This design was run with a modified .lib file in place of the original IHP SG13G2 PDK's. Gate delays, capacitances and power were changed (see the excerpt below), so these are not the results of the original IHP SG13G2. The PDK's .lef, .gds and wire RC files are unchanged.

$ cat src/rtl/addsub_nibble_serial_if.sv
// addsub_nibble_serial_if: operand/result handshake bundle for the nibble-serial add/sub engine
interface addsub_nibble_serial_if #(parameter int W = 16);
    logic         in_valid;
    logic         in_ready;
    logic [W-1:0] op_a;
    logic [W-1:0] op_b;
    logic         sub;
    logic         out_valid;
    logic         out_ready;
    logic [W-1:0] result;
    logic         carry;
    logic         overflow;
    logic         busy;
    modport master (
        output in_valid, op_a, op_b, sub, out_ready,
        input  in_ready, out_valid, result, carry, overflow, busy
    );
    modport slave (
        input  in_valid, op_a, op_b, sub, out_ready,
        output in_ready, out_valid, result, carry, overflow, busy
    );
endinterface

$ cat src/rtl/addsub_nibble_serial.sv
// addsub_nibble_serial: multi-word add/sub, one 4-bit CLA slice per cycle, LSB nibble first
module addsub_nibble_serial #(
    parameter int NIBBLES = 4
) (
    input logic                   clk,
    input logic                   reset,
    addsub_nibble_serial_if.slave bus
);
    localparam int W  = 4 * NIBBLES;
    localparam int IW = $clog2(NIBBLES) + 1;
    typedef enum logic [1:0] {IDLE, RUN, DONE} state_t;
    state_t         state_q, state_d;
    logic [IW-1:0]  idx_q, idx_d;
    logic [W-1:0]   a_q, a_d, b_q, b_d, acc_q, acc_d, result_q, result_d;
    logic           sub_q, sub_d, cin_q, cin_d, carry_q, carry_d, ovf_q, ovf_d;
    logic [3:0]     na, nb, g, p, sum;
    logic [4:0]     c;
    assign na = a_q[3:0];
    assign nb = b_q[3:0] ^ {4{sub_q}};
    assign g  = na & nb;
    assign p  = na ^ nb;
    assign c[0] = cin_q;
    assign c[1] = g[0] | (p[0] & c[0]);
    assign c[2] = g[1] | (p[1] & g[0]) | (p[1] & p[0] & c[0]);
    assign c[3] = g[2] | (p[2] & g[1]) | (p[2] & p[1] & g[0]) | (p[2] & p[1] & p[0] & c[0]);
    assign c[4] = g[3] | (p[3] & g[2]) | (p[3] & p[2] & g[1]) | (p[3] & p[2] & p[1] & g[0])
                | (p[3] & p[2] & p[1] & p[0] & c[0]);
    assign sum = p ^ c[3:0];
    always_comb begin
        state_d  = state_q;
        idx_d    = idx_q;
        a_d      = a_q;
        b_d      = b_q;
        sub_d    = sub_q;
        cin_d    = cin_q;
        acc_d    = acc_q;
        result_d = result_q;
        carry_d  = carry_q;
        ovf_d    = ovf_q;
        case (state_q)
            IDLE: if (bus.in_valid) begin
                a_d     = bus.op_a;
                b_d     = bus.op_b;
                sub_d   = bus.sub;
                cin_d   = bus.sub;
                idx_d   = '0;
                state_d = RUN;
            end
            RUN: begin
                // operands shift down so the slice always sees the bottom nibble; sums enter at the top
                acc_d = (acc_q >> 4) | (W'(sum) << (W - 4));
                a_d   = a_q >> 4;
                b_d   = b_q >> 4;
                cin_d = c[4];
                idx_d = idx_q + IW'(1);
                if (idx_q == IW'(NIBBLES - 1)) begin
                    result_d = acc_d;
                    carry_d  = c[4];
                    ovf_d    = c[3] ^ c[4];
                    state_d  = DONE;
                end
            end
            DONE: state_d = bus.out_ready ? IDLE : DONE;
            default: state_d = IDLE;
        endcase
    end
    always_ff @(posedge clk) begin
        if (reset) begin
            state_q  <= IDLE;
            idx_q    <= '0;
            a_q      <= '0;
            b_q      <= '0;
            sub_q    <= 1'b0;
            cin_q    <= 1'b0;
            acc_q    <= '0;
            result_q <= '0;
            carry_q  <= 1'b0;
            ovf_q    <= 1'b0;
        end else begin
            state_q  <= state_d;
            idx_q    <= idx_d;
            a_q      <= a_d;
            b_q      <= b_d;
            sub_q    <= sub_d;
            cin_q    <= cin_d;
            acc_q    <= acc_d;
            result_q <= result_d;
            carry_q  <= carry_d;
            ovf_q    <= ovf_d;
        end
    end
    assign bus.in_ready  = state_q == IDLE;
    assign bus.out_valid = state_q == DONE;
    assign bus.busy      = state_q != IDLE;
    assign bus.result    = result_q;
    assign bus.carry     = carry_q;
    assign bus.overflow  = ovf_q;
endmodule

$ cat src/flat_wrapper.sv
// flat-port wrapper written by rule: the top's interface ports become plain ports
module addsub_nibble_serial_flat 
#(
    parameter int NIBBLES = 4
)
  (clk, reset, bus_in_valid, bus_op_a, bus_op_b, bus_sub, bus_out_ready, bus_in_ready, bus_out_valid, bus_result, bus_carry, bus_overflow, bus_busy);
  addsub_nibble_serial_if #(.W(16)) bus_i ();
  input logic clk;
  input logic reset;
  input wire logic [$bits(bus_i.in_valid)-1:0] bus_in_valid;
  input wire logic [$bits(bus_i.op_a)-1:0] bus_op_a;
  input wire logic [$bits(bus_i.op_b)-1:0] bus_op_b;
  input wire logic [$bits(bus_i.sub)-1:0] bus_sub;
  input wire logic [$bits(bus_i.out_ready)-1:0] bus_out_ready;
  output wire logic [$bits(bus_i.in_ready)-1:0] bus_in_ready;
  output wire logic [$bits(bus_i.out_valid)-1:0] bus_out_valid;
  output wire logic [$bits(bus_i.result)-1:0] bus_result;
  output wire logic [$bits(bus_i.carry)-1:0] bus_carry;
  output wire logic [$bits(bus_i.overflow)-1:0] bus_overflow;
  output wire logic [$bits(bus_i.busy)-1:0] bus_busy;
  assign bus_i.in_valid = bus_in_valid;
  assign bus_i.op_a = bus_op_a;
  assign bus_i.op_b = bus_op_b;
  assign bus_i.sub = bus_sub;
  assign bus_i.out_ready = bus_out_ready;
  assign bus_in_ready = bus_i.in_ready;
  assign bus_out_valid = bus_i.out_valid;
  assign bus_result = bus_i.result;
  assign bus_carry = bus_i.carry;
  assign bus_overflow = bus_i.overflow;
  assign bus_busy = bus_i.busy;
  addsub_nibble_serial #(.NIBBLES(NIBBLES)) u_core (.clk(clk), .reset(reset), .bus(bus_i));
endmodule
$ cat config.mk
export PLATFORM = ihp-sg13g2
export DESIGN_NAME = addsub_nibble_serial_flat
export DESIGN_NICKNAME = d
export VERILOG_FILES = /design/src/rtl/addsub_nibble_serial_if.sv /design/src/rtl/addsub_nibble_serial.sv /design/src/flat_wrapper.sv
export SDC_FILE = /design/constraint.sdc
export NUM_CORES = 1
export LEC_CHECK = 0
export BUFFER_PORTS_ARGS = -buffer_cell sg13g2_buf_1
export CORE_AREA = 24 24 130 133
export DETAILED_ROUTE_END_ITERATION = 10
export DIE_AREA = 0 0 154 157
export HOLD_SLACK_MARGIN = 0.05
export LIB_FILES = /design/modified/sg13g2_stdcell_typ_1p20V_25C.lib
export PLACE_DENSITY = 0.92
export SYNTH_ARGS = -nofsm -noshare
export SYNTH_HDL_FRONTEND = slang
export SYNTH_SLANG_ARGS = --single-unit
$ cat constraint.sdc
create_clock -name clk -period 1.2 [get_ports clk]
set_clock_uncertainty 0.1 [all_clocks]
set_input_delay 0.18 -clock clk [delete_from_list [all_inputs] [get_ports clk]]
set_output_delay 0.18 -clock clk [all_outputs]
set_load 0.005 [all_outputs]
$ cat ihp-sg13g2_excerpts/config.mk
# Some lines of ihp-sg13g2/config.mk
# A value set with ?= is a default, which the design's own settings replace.
export DONT_USE_CELLS += \
sg13g2_lgcp_1 \
sg13g2_sighold \
sg13g2_slgcp_1 \
sg13g2_dfrbp_2
export CORE_MARGIN ?= 17.5
export PLACE_DENSITY ?= 0.65
export MIN_ROUTING_LAYER    ?= Metal2
export MAX_ROUTING_LAYER    ?= Metal5
$ cat ihp-sg13g2_excerpts/tech.lef
# Some lines of ihp-sg13g2/lef/sg13g2_tech.lef
LAYER Metal2
  TYPE ROUTING ;
  DIRECTION VERTICAL ;
  PITCH 0.48 ;
  WIDTH 0.20 ;
END Metal2
LAYER Metal3
  TYPE ROUTING ;
  DIRECTION HORIZONTAL ;
  PITCH 0.42 ;
  WIDTH 0.20 ;
END Metal3
LAYER Metal4
  TYPE ROUTING ;
  DIRECTION VERTICAL ;
  PITCH 0.48 ;
  WIDTH 0.20 ;
END Metal4
LAYER Metal5
  TYPE ROUTING ;
  DIRECTION HORIZONTAL ;
  PITCH 0.42 ;
  WIDTH 0.20 ;
END Metal5
# Some lines of ihp-sg13g2/lef/sg13g2_stdcell.lef
SITE CoreSite
  CLASS CORE ;
  SIZE 0.48 BY 3.78 ;
END CoreSite
$ cat ihp-sg13g2_excerpts/setRC.tcl
# Some lines of ihp-sg13g2/setRC.tcl
# Resistance in kohm and capacitance in pF, per um of wire. Final timing uses extracted values instead.
set_layer_rc -layer Metal2 -resistance 2.53519E-03 -capacitance 1.69121E-04
set_layer_rc -layer Metal3 -resistance 1.54329E-03 -capacitance 1.82832E-04
set_layer_rc -layer Metal4 -resistance 6.31424E-04 -capacitance 1.66454E-04
set_layer_rc -layer Metal5 -resistance 6.84051E-04 -capacitance 8.57431E-05
set_wire_rc -signal -resistance 2.07259E-03 -capacitance 1.73072E-04
set_wire_rc -clock -resistance 2.48603E-03 -capacitance 1.44812E-04
$ cat ihp-sg13g2_excerpts/modified/cells.lib
/* modified .lib: these are not the original PDK's values */
/* An excerpt, not the whole library; the values are the modified ones that the flow read. It holds,
   for a selection of cell families, the type with the most instances after synthesis. Some cells of
   the worst setup path after layout are included. Delay tables are given for some arcs of that
   path, cut to the rows and columns near its slews and loads. Further tables are examples, with
   their first few index points only. Other cells, attributes and tables are omitted. */
/* /design/modified/sg13g2_stdcell_typ_1p20V_25C.lib (modified) */
library (sg13g2_stdcell_typ_1p20V_25C) {
  delay_model : table_lookup;
  capacitive_load_unit (1,pf);
  leakage_power_unit : "1pW";
  time_unit : "1ns";
  voltage_unit : "1V";
  nom_voltage : 1.2;
  power_lut_template (POWER_7x7ds1) {
    variable_1 : input_transition_time;
    variable_2 : total_output_net_capacitance;
  }
  lu_table_template (TIMING_DELAY_7x7ds1) {
    variable_1 : input_net_transition;
    variable_2 : total_output_net_capacitance;
  }
  power_lut_template (passive_POWER_7x1ds1) {
    variable_1 : input_transition_time;
  }
  cell (sg13g2_a21oi_1) {
    area : 9.072;
    cell_leakage_power : 105.319;
    pin (Y) {
      direction : "output";
      function : "!((A1*A2)+B1)";
      timing () {
        related_pin : "A2";
        timing_sense : negative_unate;
        timing_type : combinational;
        cell_fall (TIMING_DELAY_7x7ds1) {
          index_1 ("0.174, 0.3294");
          index_2 ("0.001, 0.0234");
          values ( \
            "0.0512153, 0.116437", \
            "0.0659602, 0.146304" \
          );
        }
      }
      internal_power () {
        related_pin : "B1";
        rise_power (POWER_7x7ds1) {
          index_1 ("0.0186, 0.0966");
          index_2 ("0.001, 0.0234");
          values ( \
            "0.00213864, 0.00256534", \
            "0.00208195, 0.00232801" \
          );
        }
      }
    }
    pin (A1) {
      direction : "input";
      capacitance : 0.00295364;
    }
    pin (A2) {
      direction : "input";
      capacitance : 0.0029885;
    }
    pin (B1) {
      direction : "input";
      capacitance : 0.00282072;
    }
  }
  cell (sg13g2_and2_1) {
    area : 9.072;
    cell_leakage_power : 163.756;
    pin (X) {
      direction : "output";
      function : "(A*B)";
      timing () {
        related_pin : "A";
        timing_sense : positive_unate;
        timing_type : combinational;
        cell_rise (TIMING_DELAY_7x7ds1) {
          index_1 ("0.0186, 0.0966");
          index_2 ("0.001, 0.0234");
          values ( \
            "0.0404415, 0.0824", \
            "0.0600772, 0.102629" \
          );
        }
      }
    }
    pin (A) {
      direction : "input";
      capacitance : 0.00279682;
    }
    pin (B) {
      direction : "input";
      capacitance : 0.00278973;
    }
  }
  cell (sg13g2_buf_1) {
    area : 7.2576;
    cell_leakage_power : 69.4997;
    pin (X) {
      direction : "output";
      function : "A";
      timing () {
        related_pin : "A";
        timing_sense : positive_unate;
        timing_type : combinational;
        cell_rise (TIMING_DELAY_7x7ds1) {
          index_1 ("0.0186, 0.0966");
          index_2 ("0.001, 0.0234, 0.039");
          values ( \
            "0.0352876, 0.0818736, 0.112813", \
            "0.0589118, 0.105952, 0.136941" \
          );
        }
      }
    }
    pin (A) {
      direction : "input";
      capacitance : 0.00323665;
    }
  }
  cell (sg13g2_dfrbpq_1) {
    area : 48.9888;
    cell_leakage_power : 505.411;
    pin (Q) {
      direction : "output";
      function : "IQ";
      timing () {
        related_pin : "CLK";
        timing_sense : non_unate;
        timing_type : rising_edge;
        cell_rise (TIMING_DELAY_7x7ds1) {
          index_1 ("0.0186, 0.0966, 0.174");
          index_2 ("0.039, 0.0648, 0.108");
          values ( \
            "0.241034, 0.306435, 0.415218", \
            "0.275852, 0.340928, 0.449783", \
            "0.299091, 0.364157, 0.472978" \
          );
        }
      }
    }
    pin (CLK) {
      direction : "input";
      capacitance : 0.00312974;
      internal_power () {
        rise_power (passive_POWER_7x1ds1) {
          index_1 ("0.0186, 0.0966");
          values ( \
            "0.0165702, 0.0159907" \
          );
        }
      }
    }
    pin (D) {
      direction : "input";
      capacitance : 0.00160417;
    }
    pin (RESET_B) {
      direction : "input";
      capacitance : 0.00574793;
    }
    ff (IQ,IQN) {
      clear : "RESET_B'";
      clocked_on : "CLK";
      next_state : "D";
    }
  }
  cell (sg13g2_inv_1) {
    area : 5.4432;
    cell_leakage_power : 66.7834;
    pin (Y) {
      direction : "output";
      function : "!(A)";
      timing () {
        related_pin : "A";
        timing_sense : negative_unate;
        timing_type : combinational;
        cell_rise (TIMING_DELAY_7x7ds1) {
          index_1 ("0.0186, 0.0966, 0.174");
          index_2 ("0.001, 0.0234, 0.039");
          values ( \
            "0.0133671, 0.055183, 0.0832891", \
            "0.0258917, 0.0827964, 0.112022", \
            "0.0321485, 0.10467, 0.137304" \
          );
        }
      }
    }
    pin (A) {
      direction : "input";
      capacitance : 0.00372769;
    }
  }
  cell (sg13g2_mux2_2) {
    area : 19.9584;
    cell_leakage_power : 259.805;
    pin (X) {
      direction : "output";
      function : "(!S*A0)+(S*A1)";
      timing () {
        related_pin : "A0";
        timing_sense : positive_unate;
        timing_type : combinational;
        cell_rise (TIMING_DELAY_7x7ds1) {
          index_1 ("0.0186, 0.0966");
          index_2 ("0.001, 0.0468");
          values ( \
            "0.0495063, 0.0922691", \
            "0.0702289, 0.113238" \
          );
        }
      }
    }
    pin (A0) {
      direction : "input";
      capacitance : 0.00302157;
    }
    pin (A1) {
      direction : "input";
      capacitance : 0.00313404;
    }
    pin (S) {
      direction : "input";
      capacitance : 0.00549598;
    }
  }
  cell (sg13g2_nand2_1) {
    area : 7.2576;
    cell_leakage_power : 47.1224;
    pin (Y) {
      direction : "output";
      function : "!(A*B)";
      internal_power () {
        related_pin : "B";
        rise_power (POWER_7x7ds1) {
          index_1 ("0.0186, 0.0966");
          index_2 ("0.001, 0.0234, 0.039");
          values ( \
            "0.00203324, 0.00218702, 0.0021613", \
            "0.00187423, 0.00204513, 0.00205055" \
          );
        }
      }
    }
    pin (A) {
      direction : "input";
      capacitance : 0.00331882;
    }
    pin (B) {
      direction : "input";
      capacitance : 0.00342484;
    }
  }
  cell (sg13g2_nand3b_1) {
    area : 12.7008;
    pin (Y) {
      direction : "output";
      function : "!(!A_N*B*C)";
      timing () {
        related_pin : "A_N";
        timing_sense : positive_unate;
        timing_type : combinational;
        cell_rise (TIMING_DELAY_7x7ds1) {
          index_1 ("0.0186, 0.0966, 0.174");
          index_2 ("0.001, 0.0234");
          values ( \
            "0.0494171, 0.10755", \
            "0.0795123, 0.138215", \
            "0.0986247, 0.157725" \
          );
        }
      }
    }
    pin (A_N) {
      direction : "input";
      capacitance : 0.00255594;
    }
    pin (B) {
      direction : "input";
      capacitance : 0.00341905;
    }
    pin (C) {
      direction : "input";
      capacitance : 0.00343832;
    }
  }
  cell (sg13g2_nor2_1) {
    area : 7.2576;
    cell_leakage_power : 82.9235;
    pin (Y) {
      direction : "output";
      function : "!(A+B)";
      timing () {
        related_pin : "B";
        timing_sense : negative_unate;
        timing_type : combinational;
        cell_rise (TIMING_DELAY_7x7ds1) {
          index_1 ("0.0186, 0.0966, 0.174");
          index_2 ("0.001, 0.0234");
          values ( \
            "0.0294183, 0.139344", \
            "0.0484042, 0.168646", \
            "0.0586596, 0.196253" \
          );
        }
      }
    }
    pin (A) {
      direction : "input";
      capacitance : 0.00462183;
    }
    pin (B) {
      direction : "input";
      capacitance : 0.00443697;
    }
  }
  cell (sg13g2_nor4_1) {
    area : 10.8864;
    pin (Y) {
      direction : "output";
      function : "!(A+B+C+D)";
      timing () {
        related_pin : "C";
        timing_sense : negative_unate;
        timing_type : combinational;
        cell_fall (TIMING_DELAY_7x7ds1) {
          index_1 ("0.0186, 0.0966, 0.174");
          index_2 ("0.001, 0.0234");
          values ( \
            "0.0242416, 0.0668694", \
            "0.0491232, 0.106105", \
            "0.0632942, 0.136147" \
          );
        }
      }
    }
    pin (A) {
      direction : "input";
      capacitance : 0.00453986;
    }
    pin (B) {
      direction : "input";
      capacitance : 0.00456456;
    }
    pin (C) {
      direction : "input";
      capacitance : 0.00451794;
    }
    pin (D) {
      direction : "input";
      capacitance : 0.00430554;
    }
  }
  cell (sg13g2_nor4_2) {
    area : 21.7728;
    pin (Y) {
      direction : "output";
      function : "!(A+B+C+D)";
      timing () {
        related_pin : "C";
        timing_sense : negative_unate;
        timing_type : combinational;
        cell_rise (TIMING_DELAY_7x7ds1) {
          index_1 ("0.0186, 0.0966, 0.174");
          index_2 ("0.001, 0.0468");
          values ( \
            "0.0759364, 0.3042", \
            "0.095587, 0.325882", \
            "0.108796, 0.346041" \
          );
        }
      }
    }
    pin (A) {
      direction : "input";
      capacitance : 0.0087535;
    }
    pin (B) {
      direction : "input";
      capacitance : 0.00869008;
    }
    pin (C) {
      direction : "input";
      capacitance : 0.00862153;
    }
    pin (D) {
      direction : "input";
      capacitance : 0.00841163;
    }
  }
  cell (sg13g2_o21ai_1) {
    area : 9.072;
    cell_leakage_power : 79.7832;
    pin (Y) {
      direction : "output";
      function : "!((A1+A2)*B1)";
      timing () {
        related_pin : "A1";
        timing_sense : negative_unate;
        timing_type : combinational;
        cell_rise (TIMING_DELAY_7x7ds1) {
          index_1 ("0.0186, 0.0966");
          index_2 ("0.001, 0.0234, 0.039");
          values ( \
            "0.0474575, 0.158775, 0.234999", \
            "0.0676973, 0.181783, 0.258207" \
          );
        }
      }
    }
    pin (A1) {
      direction : "input";
      capacitance : 0.00475389;
    }
    pin (A2) {
      direction : "input";
      capacitance : 0.00471025;
    }
    pin (B1) {
      direction : "input";
      capacitance : 0.00452558;
    }
  }
  cell (sg13g2_or2_1) {
    area : 9.072;
    cell_leakage_power : 65.4901;
    pin (X) {
      direction : "output";
      function : "(A+B)";
    }
    pin (A) {
      direction : "input";
      capacitance : 0.00251812;
    }
    pin (B) {
      direction : "input";
      capacitance : 0.00234306;
    }
  }
  cell (sg13g2_or3_2) {
    area : 14.5152;
    pin (X) {
      direction : "output";
      function : "(A+B+C)";
      timing () {
        related_pin : "B";
        timing_sense : positive_unate;
        timing_type : combinational;
        cell_fall (TIMING_DELAY_7x7ds1) {
          index_1 ("0.0186, 0.0966");
          index_2 ("0.001, 0.0468");
          values ( \
            "0.120066, 0.187365", \
            "0.141303, 0.208844" \
          );
        }
      }
    }
    pin (A) {
      direction : "input";
      capacitance : 0.0026374;
    }
    pin (B) {
      direction : "input";
      capacitance : 0.00257197;
    }
    pin (C) {
      direction : "input";
      capacitance : 0.00244464;
    }
  }
  cell (sg13g2_tiehi) {
    area : 7.2576;
    cell_leakage_power : 33.6783;
    pin (L_HI) {
      direction : "output";
      function : "1";
    }
  }
  cell (sg13g2_xnor2_1) {
    area : 14.5152;
    cell_leakage_power : 198.662;
    pin (Y) {
      direction : "output";
      function : "!(A^B)";
      timing () {
        related_pin : "A";
        timing_sense : non_unate;
        timing_type : combinational;
        cell_rise (TIMING_DELAY_7x7ds1) {
          index_1 ("0.0186, 0.0966, 0.174");
          index_2 ("0.001, 0.0234, 0.039");
          values ( \
            "0.041341, 0.141675, 0.210024", \
            "0.0622727, 0.166123, 0.234748", \
            "0.0752759, 0.187239, 0.256457" \
          );
        }
      }
    }
    pin (A) {
      direction : "input";
      capacitance : 0.00843268;
    }
    pin (B) {
      direction : "input";
      capacitance : 0.00763247;
    }
  }
}
# results with the modified .lib
# Cells and area after synthesis, for the excerpt's cell types
[synth_cells_by_type] lib_cell="nand2_1" count=101 total_area_um2=733.0
[synth_cells_by_type] lib_cell="a21oi_1" count=78 total_area_um2=707.6
[synth_cells_by_type] lib_cell="dfrbpq_1" count=69 total_area_um2=3380.2
[synth_cells_by_type] lib_cell="nor2_1" count=47 total_area_um2=341.1
[synth_cells_by_type] lib_cell="buf_1" count=21 total_area_um2=152.4
[synth_cells_by_type] lib_cell="o21ai_1" count=11 total_area_um2=99.8
[synth_cells_by_type] lib_cell="xnor2_1" count=6 total_area_um2=87.1
[synth_cells_by_type] lib_cell="nor4_1" count=4 total_area_um2=43.5
[synth_cells_by_type] lib_cell="and2_1" count=4 total_area_um2=36.3
[synth_cells_by_type] lib_cell="inv_1" count=4 total_area_um2=21.8
[synth_cells_by_type] lib_cell="or2_1" count=3 total_area_um2=27.2
[synth_cells_by_type] lib_cell="mux2_2" count=2 total_area_um2=39.9
[synth_cells_by_type] lib_cell="nand3b_1" count=2 total_area_um2=25.4
[synth_cells_by_type] lib_cell="nor4_2" count=1 total_area_um2=21.8
[synth_cells_by_type] lib_cell="or3_2" count=1 total_area_um2=14.5
[synth_cells_by_type] lib_cell="tiehi" count=1 total_area_um2=7.3
[synth_cells_by_type] lib_cell="other types (16)" count=44 total_area_um2=504.1
[synth_cells_by_type] lib_cell="all cells" count=399 total_area_um2=6243.0

# Cell delays on the worst setup path of the routed design
# Loads are pin plus wire capacitance. Wire resistance can move a delay away from a plain table lookup.
[layout_launch] path_type="reg2reg" launch_clock_arrival_ns=0.2606
[layout_path_arcs] lib_cell="dfrbpq_1" arc="CLK to Q" edges="rise to rise" input_wire_delay_ns=0.0000 input_slew_ns=0.0253 fanout=8 output_load_pF=0.0464 arc_delay_ns=0.2624
[layout_path_arcs] lib_cell="a21oi_1" arc="A2 to Y" edges="rise to fall" input_wire_delay_ns=0.0006 input_slew_ns=0.1755 fanout=1 output_load_pF=0.0056 arc_delay_ns=0.0648
[layout_path_arcs] lib_cell="nor2_1" arc="B to Y" edges="fall to rise" input_wire_delay_ns=0.0000 input_slew_ns=0.0414 fanout=3 output_load_pF=0.0230 arc_delay_ns=0.1456
[layout_path_arcs] lib_cell="nor4_1" arc="C to Y" edges="rise to fall" input_wire_delay_ns=0.0001 input_slew_ns=0.1673 fanout=2 output_load_pF=0.0091 arc_delay_ns=0.0878
[layout_path_arcs] lib_cell="or3_2" arc="B to X" edges="fall to fall" input_wire_delay_ns=0.0001 input_slew_ns=0.0604 fanout=4 output_load_pF=0.0286 arc_delay_ns=0.1719
[layout_path_arcs] lib_cell="nor4_2" arc="C to Y" edges="fall to rise" input_wire_delay_ns=0.0004 input_slew_ns=0.0601 fanout=1 output_load_pF=0.0081 arc_delay_ns=0.1220
[layout_path_arcs] lib_cell="nand3b_1" arc="A_N to Y" edges="rise to rise" input_wire_delay_ns=0.0001 input_slew_ns=0.1084 fanout=1 output_load_pF=0.0064 arc_delay_ns=0.0966
[layout_path_end] arrival_ns=1.2132 required_time_ns=1.2473 path_slack_ns=0.0341

# results with the modified .lib
==> flow_summary.toml <==
[run_status]
status = "finished with violations"
violations = "fanout limit"

[grt]
grt_pass1_wl_um = 21400
overflow = 0
grt_max_degree = 17
grt_use_total_pct = 7.94
grt_pass1_vias = 3278
antenna_found_initial = 0

[floorplanning]
fp-row-count = 28
fp.dieH_um = 157
core_um2 = 11200
start_util_pct = 55.9
nWellTaps = 0
fp.dieW_um = 154
die-area_um2 = 24200
pin_count = 58

[worst_setup_path]
crit_chain = "a21oi_1 -> nor2_1 -> nor4_1 -> or3_2 -> nor4_2 -> nand3b_1"
cp-start-kind = "register"
critPathMaxStageDelay_ns = 0.26
critPathMaxFanout = 8
arrival_ns = 1.21
required_ns = 1.25
worstSetupPathType = "reg2reg"
worst_path_max_delay_cell = "dfrbpq_1"
end_kind = "register"

[pwr]
peakVddDrop_v = 0.0140
power.internal_w = 0.00654
p_sw_w = 0.00115
comb_power_share_pct = 7.4
powerDensity_nw_per_um2 = 924
switching_share_pct = 15.0
pwr-share-clk_pct = 28.6
total_power_w = 0.00770
sequentialPowerShare_pct = 64.0
p_leak_nw = 154

[finish]
fill_cells = 513
instances_no_fill = 608
fin_nets = 636
insertedDiodeCount = 0
syn_to_final_growth_pct = 33.5
drive_above_1_share_pct = 5.10

[synth]
syn_area_um2 = 6240
synth_cell_type_count = 32
synth_flop_cell = "dfrbpq_1"
avgSynthCellArea_um2 = 15.6
syn_inst = 399
yosysWarningCount = 1
synth-seq-cells = 69
seq_area_frac_synth_pct = 54.1

[hold_path]
hold_class = "reg2reg"

[place]
dp_hpwl_um = 9370
port_buffers = 57
dp.cells = 543
gp_congestion = 0.519

[clock_network]
cts_tree = "built"
clk_pin_slew_ns = 0.03
cts-root-buf = "buf_4"
cts_max_level = 4
cts_buffer_depth = 2
insertion_delay_ns = 0.26
cts_sinks = 69
cts_buffers = 17

[timing]
fin_crit_ns = 1.17
setup_tns_ns = 0
worst_slew_pin_slew_ns = 0.207
setup_viol = 0
rsz0062_at_grt = "no"
slew_viol_final = 0
clock.fmax_mhz = 858
post-route-period-util_pct = 97.2
hold_viol_final = 0
maxSlewHeadroom_pct = 91.8
drv_fanout = 1

[drt]
drc_errors = 0
drt_iter0_markers = 250
wl_per_cell_um = 22.4
ant_nets = 0
via_per_inst = 5.49
routed_wl_um = 13600
vias = 3339
first_pass_iters = 4

[flow_run]
drv_cap = 0
==> critical path, delay by kind of cell (launching register included) <==
family / cells / cell delay [ns]
AOI/OAI and AO/OA: 1 / 0.06
DFF: 1 / 0.26
and+or+nand+nor: 5 / 0.63
==> cell usage in the layout (no fill, tap or decap), types with 3 or more instances in the layout <==
cell type      count
dlygate4sd3_1     36
o21ai_1           11
inv_1              4
dfrbpq_1          68
nor3_1             6
nand2_1          101
nand2b_1           3
a22oi_1            9
and2_1             4
buf_8             16
xnor2_1            6
a21oi_1           78
nand3_1            6
tiehi             69
nor4_1             3
or2_1              3
buf_2              3
nor2_1            47
buf_1            111
xor2_1             4
==> registers in the layout, indices dropped and copies added (netlist names) <==
name and cells:
u_core.bus.carry 1, u_core.acc_q 12, u_core.cin_q 1, u_core.b_q 16, u_core.a_q 16, u_core.bus.result 16, u_core.bus.overflow 1, u_core.sub_q 1
u_core.state_q 2, u_core.idx_q 3
==> final cells by class <==
class,instances,area (um2),share of cell area (%)
clock buffer,28,472,5.66
multi-input combinational,297,2590,31.1
sequential,69,3380,40.6
inverter,5,29.0,0.348
timing repair buffer,140,1360,16.3
tie,69,501,6.01
==> timing repair <==
item,CTS,global route
pin swaps,0,1
setup endpoints to repair,2,2
setup buffers,0,1
hold buffers,36,0
gates resized for setup,1,1
endpoints found under the hold margin,40,0
==> Yosys cell counts (3+ instances only) <==
cell | instances | area, um2
nand2_1 | 101 | 733
a21oi_1 | 78 | 708
dfrbpq_1 | 69 | 3380
nor2_1 | 47 | 341
buf_1 | 21 | 152
o21ai_1 | 11 | 99.8
a22oi_1 | 9 | 97.6
nand3_1 | 6 | 54.4
nor3_1 | 6 | 54.4
xnor2_1 | 6 | 87.1
buf_2 | 5 | 45.4
and2_1 | 4 | 36.3
inv_1 | 4 | 21.8
nor4_1 | 4 | 43.5
xor2_1 | 4 | 58.1
nand2b_1 | 3 | 27.2
or2_1 | 3 | 27.2
==> worst paths after layout <==
kind	endpoint	slack (ns)	from	cells after the start
worst min-delay path	u_core.acc_q[7]$_SDFFE_PP0P_	0.15	u_core.acc_q[7]$_SDFFE_PP0P_	2
worst min register to register	u_core.acc_q[7]$_SDFFE_PP0P_	0.15	u_core.acc_q[7]$_SDFFE_PP0P_	2
worst max register to register	u_core.acc_q[15]$_SDFFE_PP0P_	0.03	u_core.cin_q$_SDFFE_PP0P_	6
worst max-delay path	u_core.acc_q[15]$_SDFFE_PP0P_	0.03	u_core.cin_q$_SDFFE_PP0P_	6
==> routing by layer <==
| metal | part of all wire [%] | track usage (%) | up-vias | wire length, um |
|---|---|---|---|---|
| Metal1 | - | - | 1734 | - |
| Metal2 | 57 | 22.6 | 1486 | 7730 |
| Metal3 | 38 | 10.6 | 116 | 5170 |
| Metal4 | 4.9 | 0.270 | 3 | 669 |
| Metal5 | 0.18 | 0 | - | 24 |
==> power groups by stage <==
| stage | Combinational (W) | Sequential (W) | Clock (W) |
|---|---|---|---|
| finish | 0.000570 | 0.00493 | 0.00220 |
| floorplan | 0.000332 | 0.00494 | 0 |
| global placement | 0.000432 | 0.00495 | 0 |
| global route | 0.000625 | 0.00493 | 0.00234 |
| CTS | 0.000545 | 0.00492 | 0.00221 |
| detailed placement | 0.000450 | 0.00496 | 0 |
==> through the flow <==
stage / setup WS, ns / util [%] / hold WS, ns / area [um2]
6_report: 0.0341 / 74.6 / 0.149 / 8330
5_1_grt: 0.00608 / 74.6 / 0.160 / 8330
4_1_cts: 0.0212 / 74.4 / 0.150 / 8320
3_5_place_dp: -0.0183 / 64.9 / 0.144 / 7250
3_3_place_gp: 0.0814 / 64.9 / 0.138 / 7250
2_1_floorplan: 0.125 / - / 0.130 / 6740
==> cells by family (layout without fill, tap and decap cells) <==
family | after synthesis | count (layout) | synth area share [%]
simple gates | 186 | 186 | 23.7
mux | 2 | 2 | 0.639
flops | 69 | 69 | 54.1
other cells | 1 | 69 | 0.116
compound gates | 99 | 99 | 14.7
xor+xnor | 10 | 10 | 2.33
buf+inv | 32 | 173 | 4.36
(Power assumes the default switching activity.)
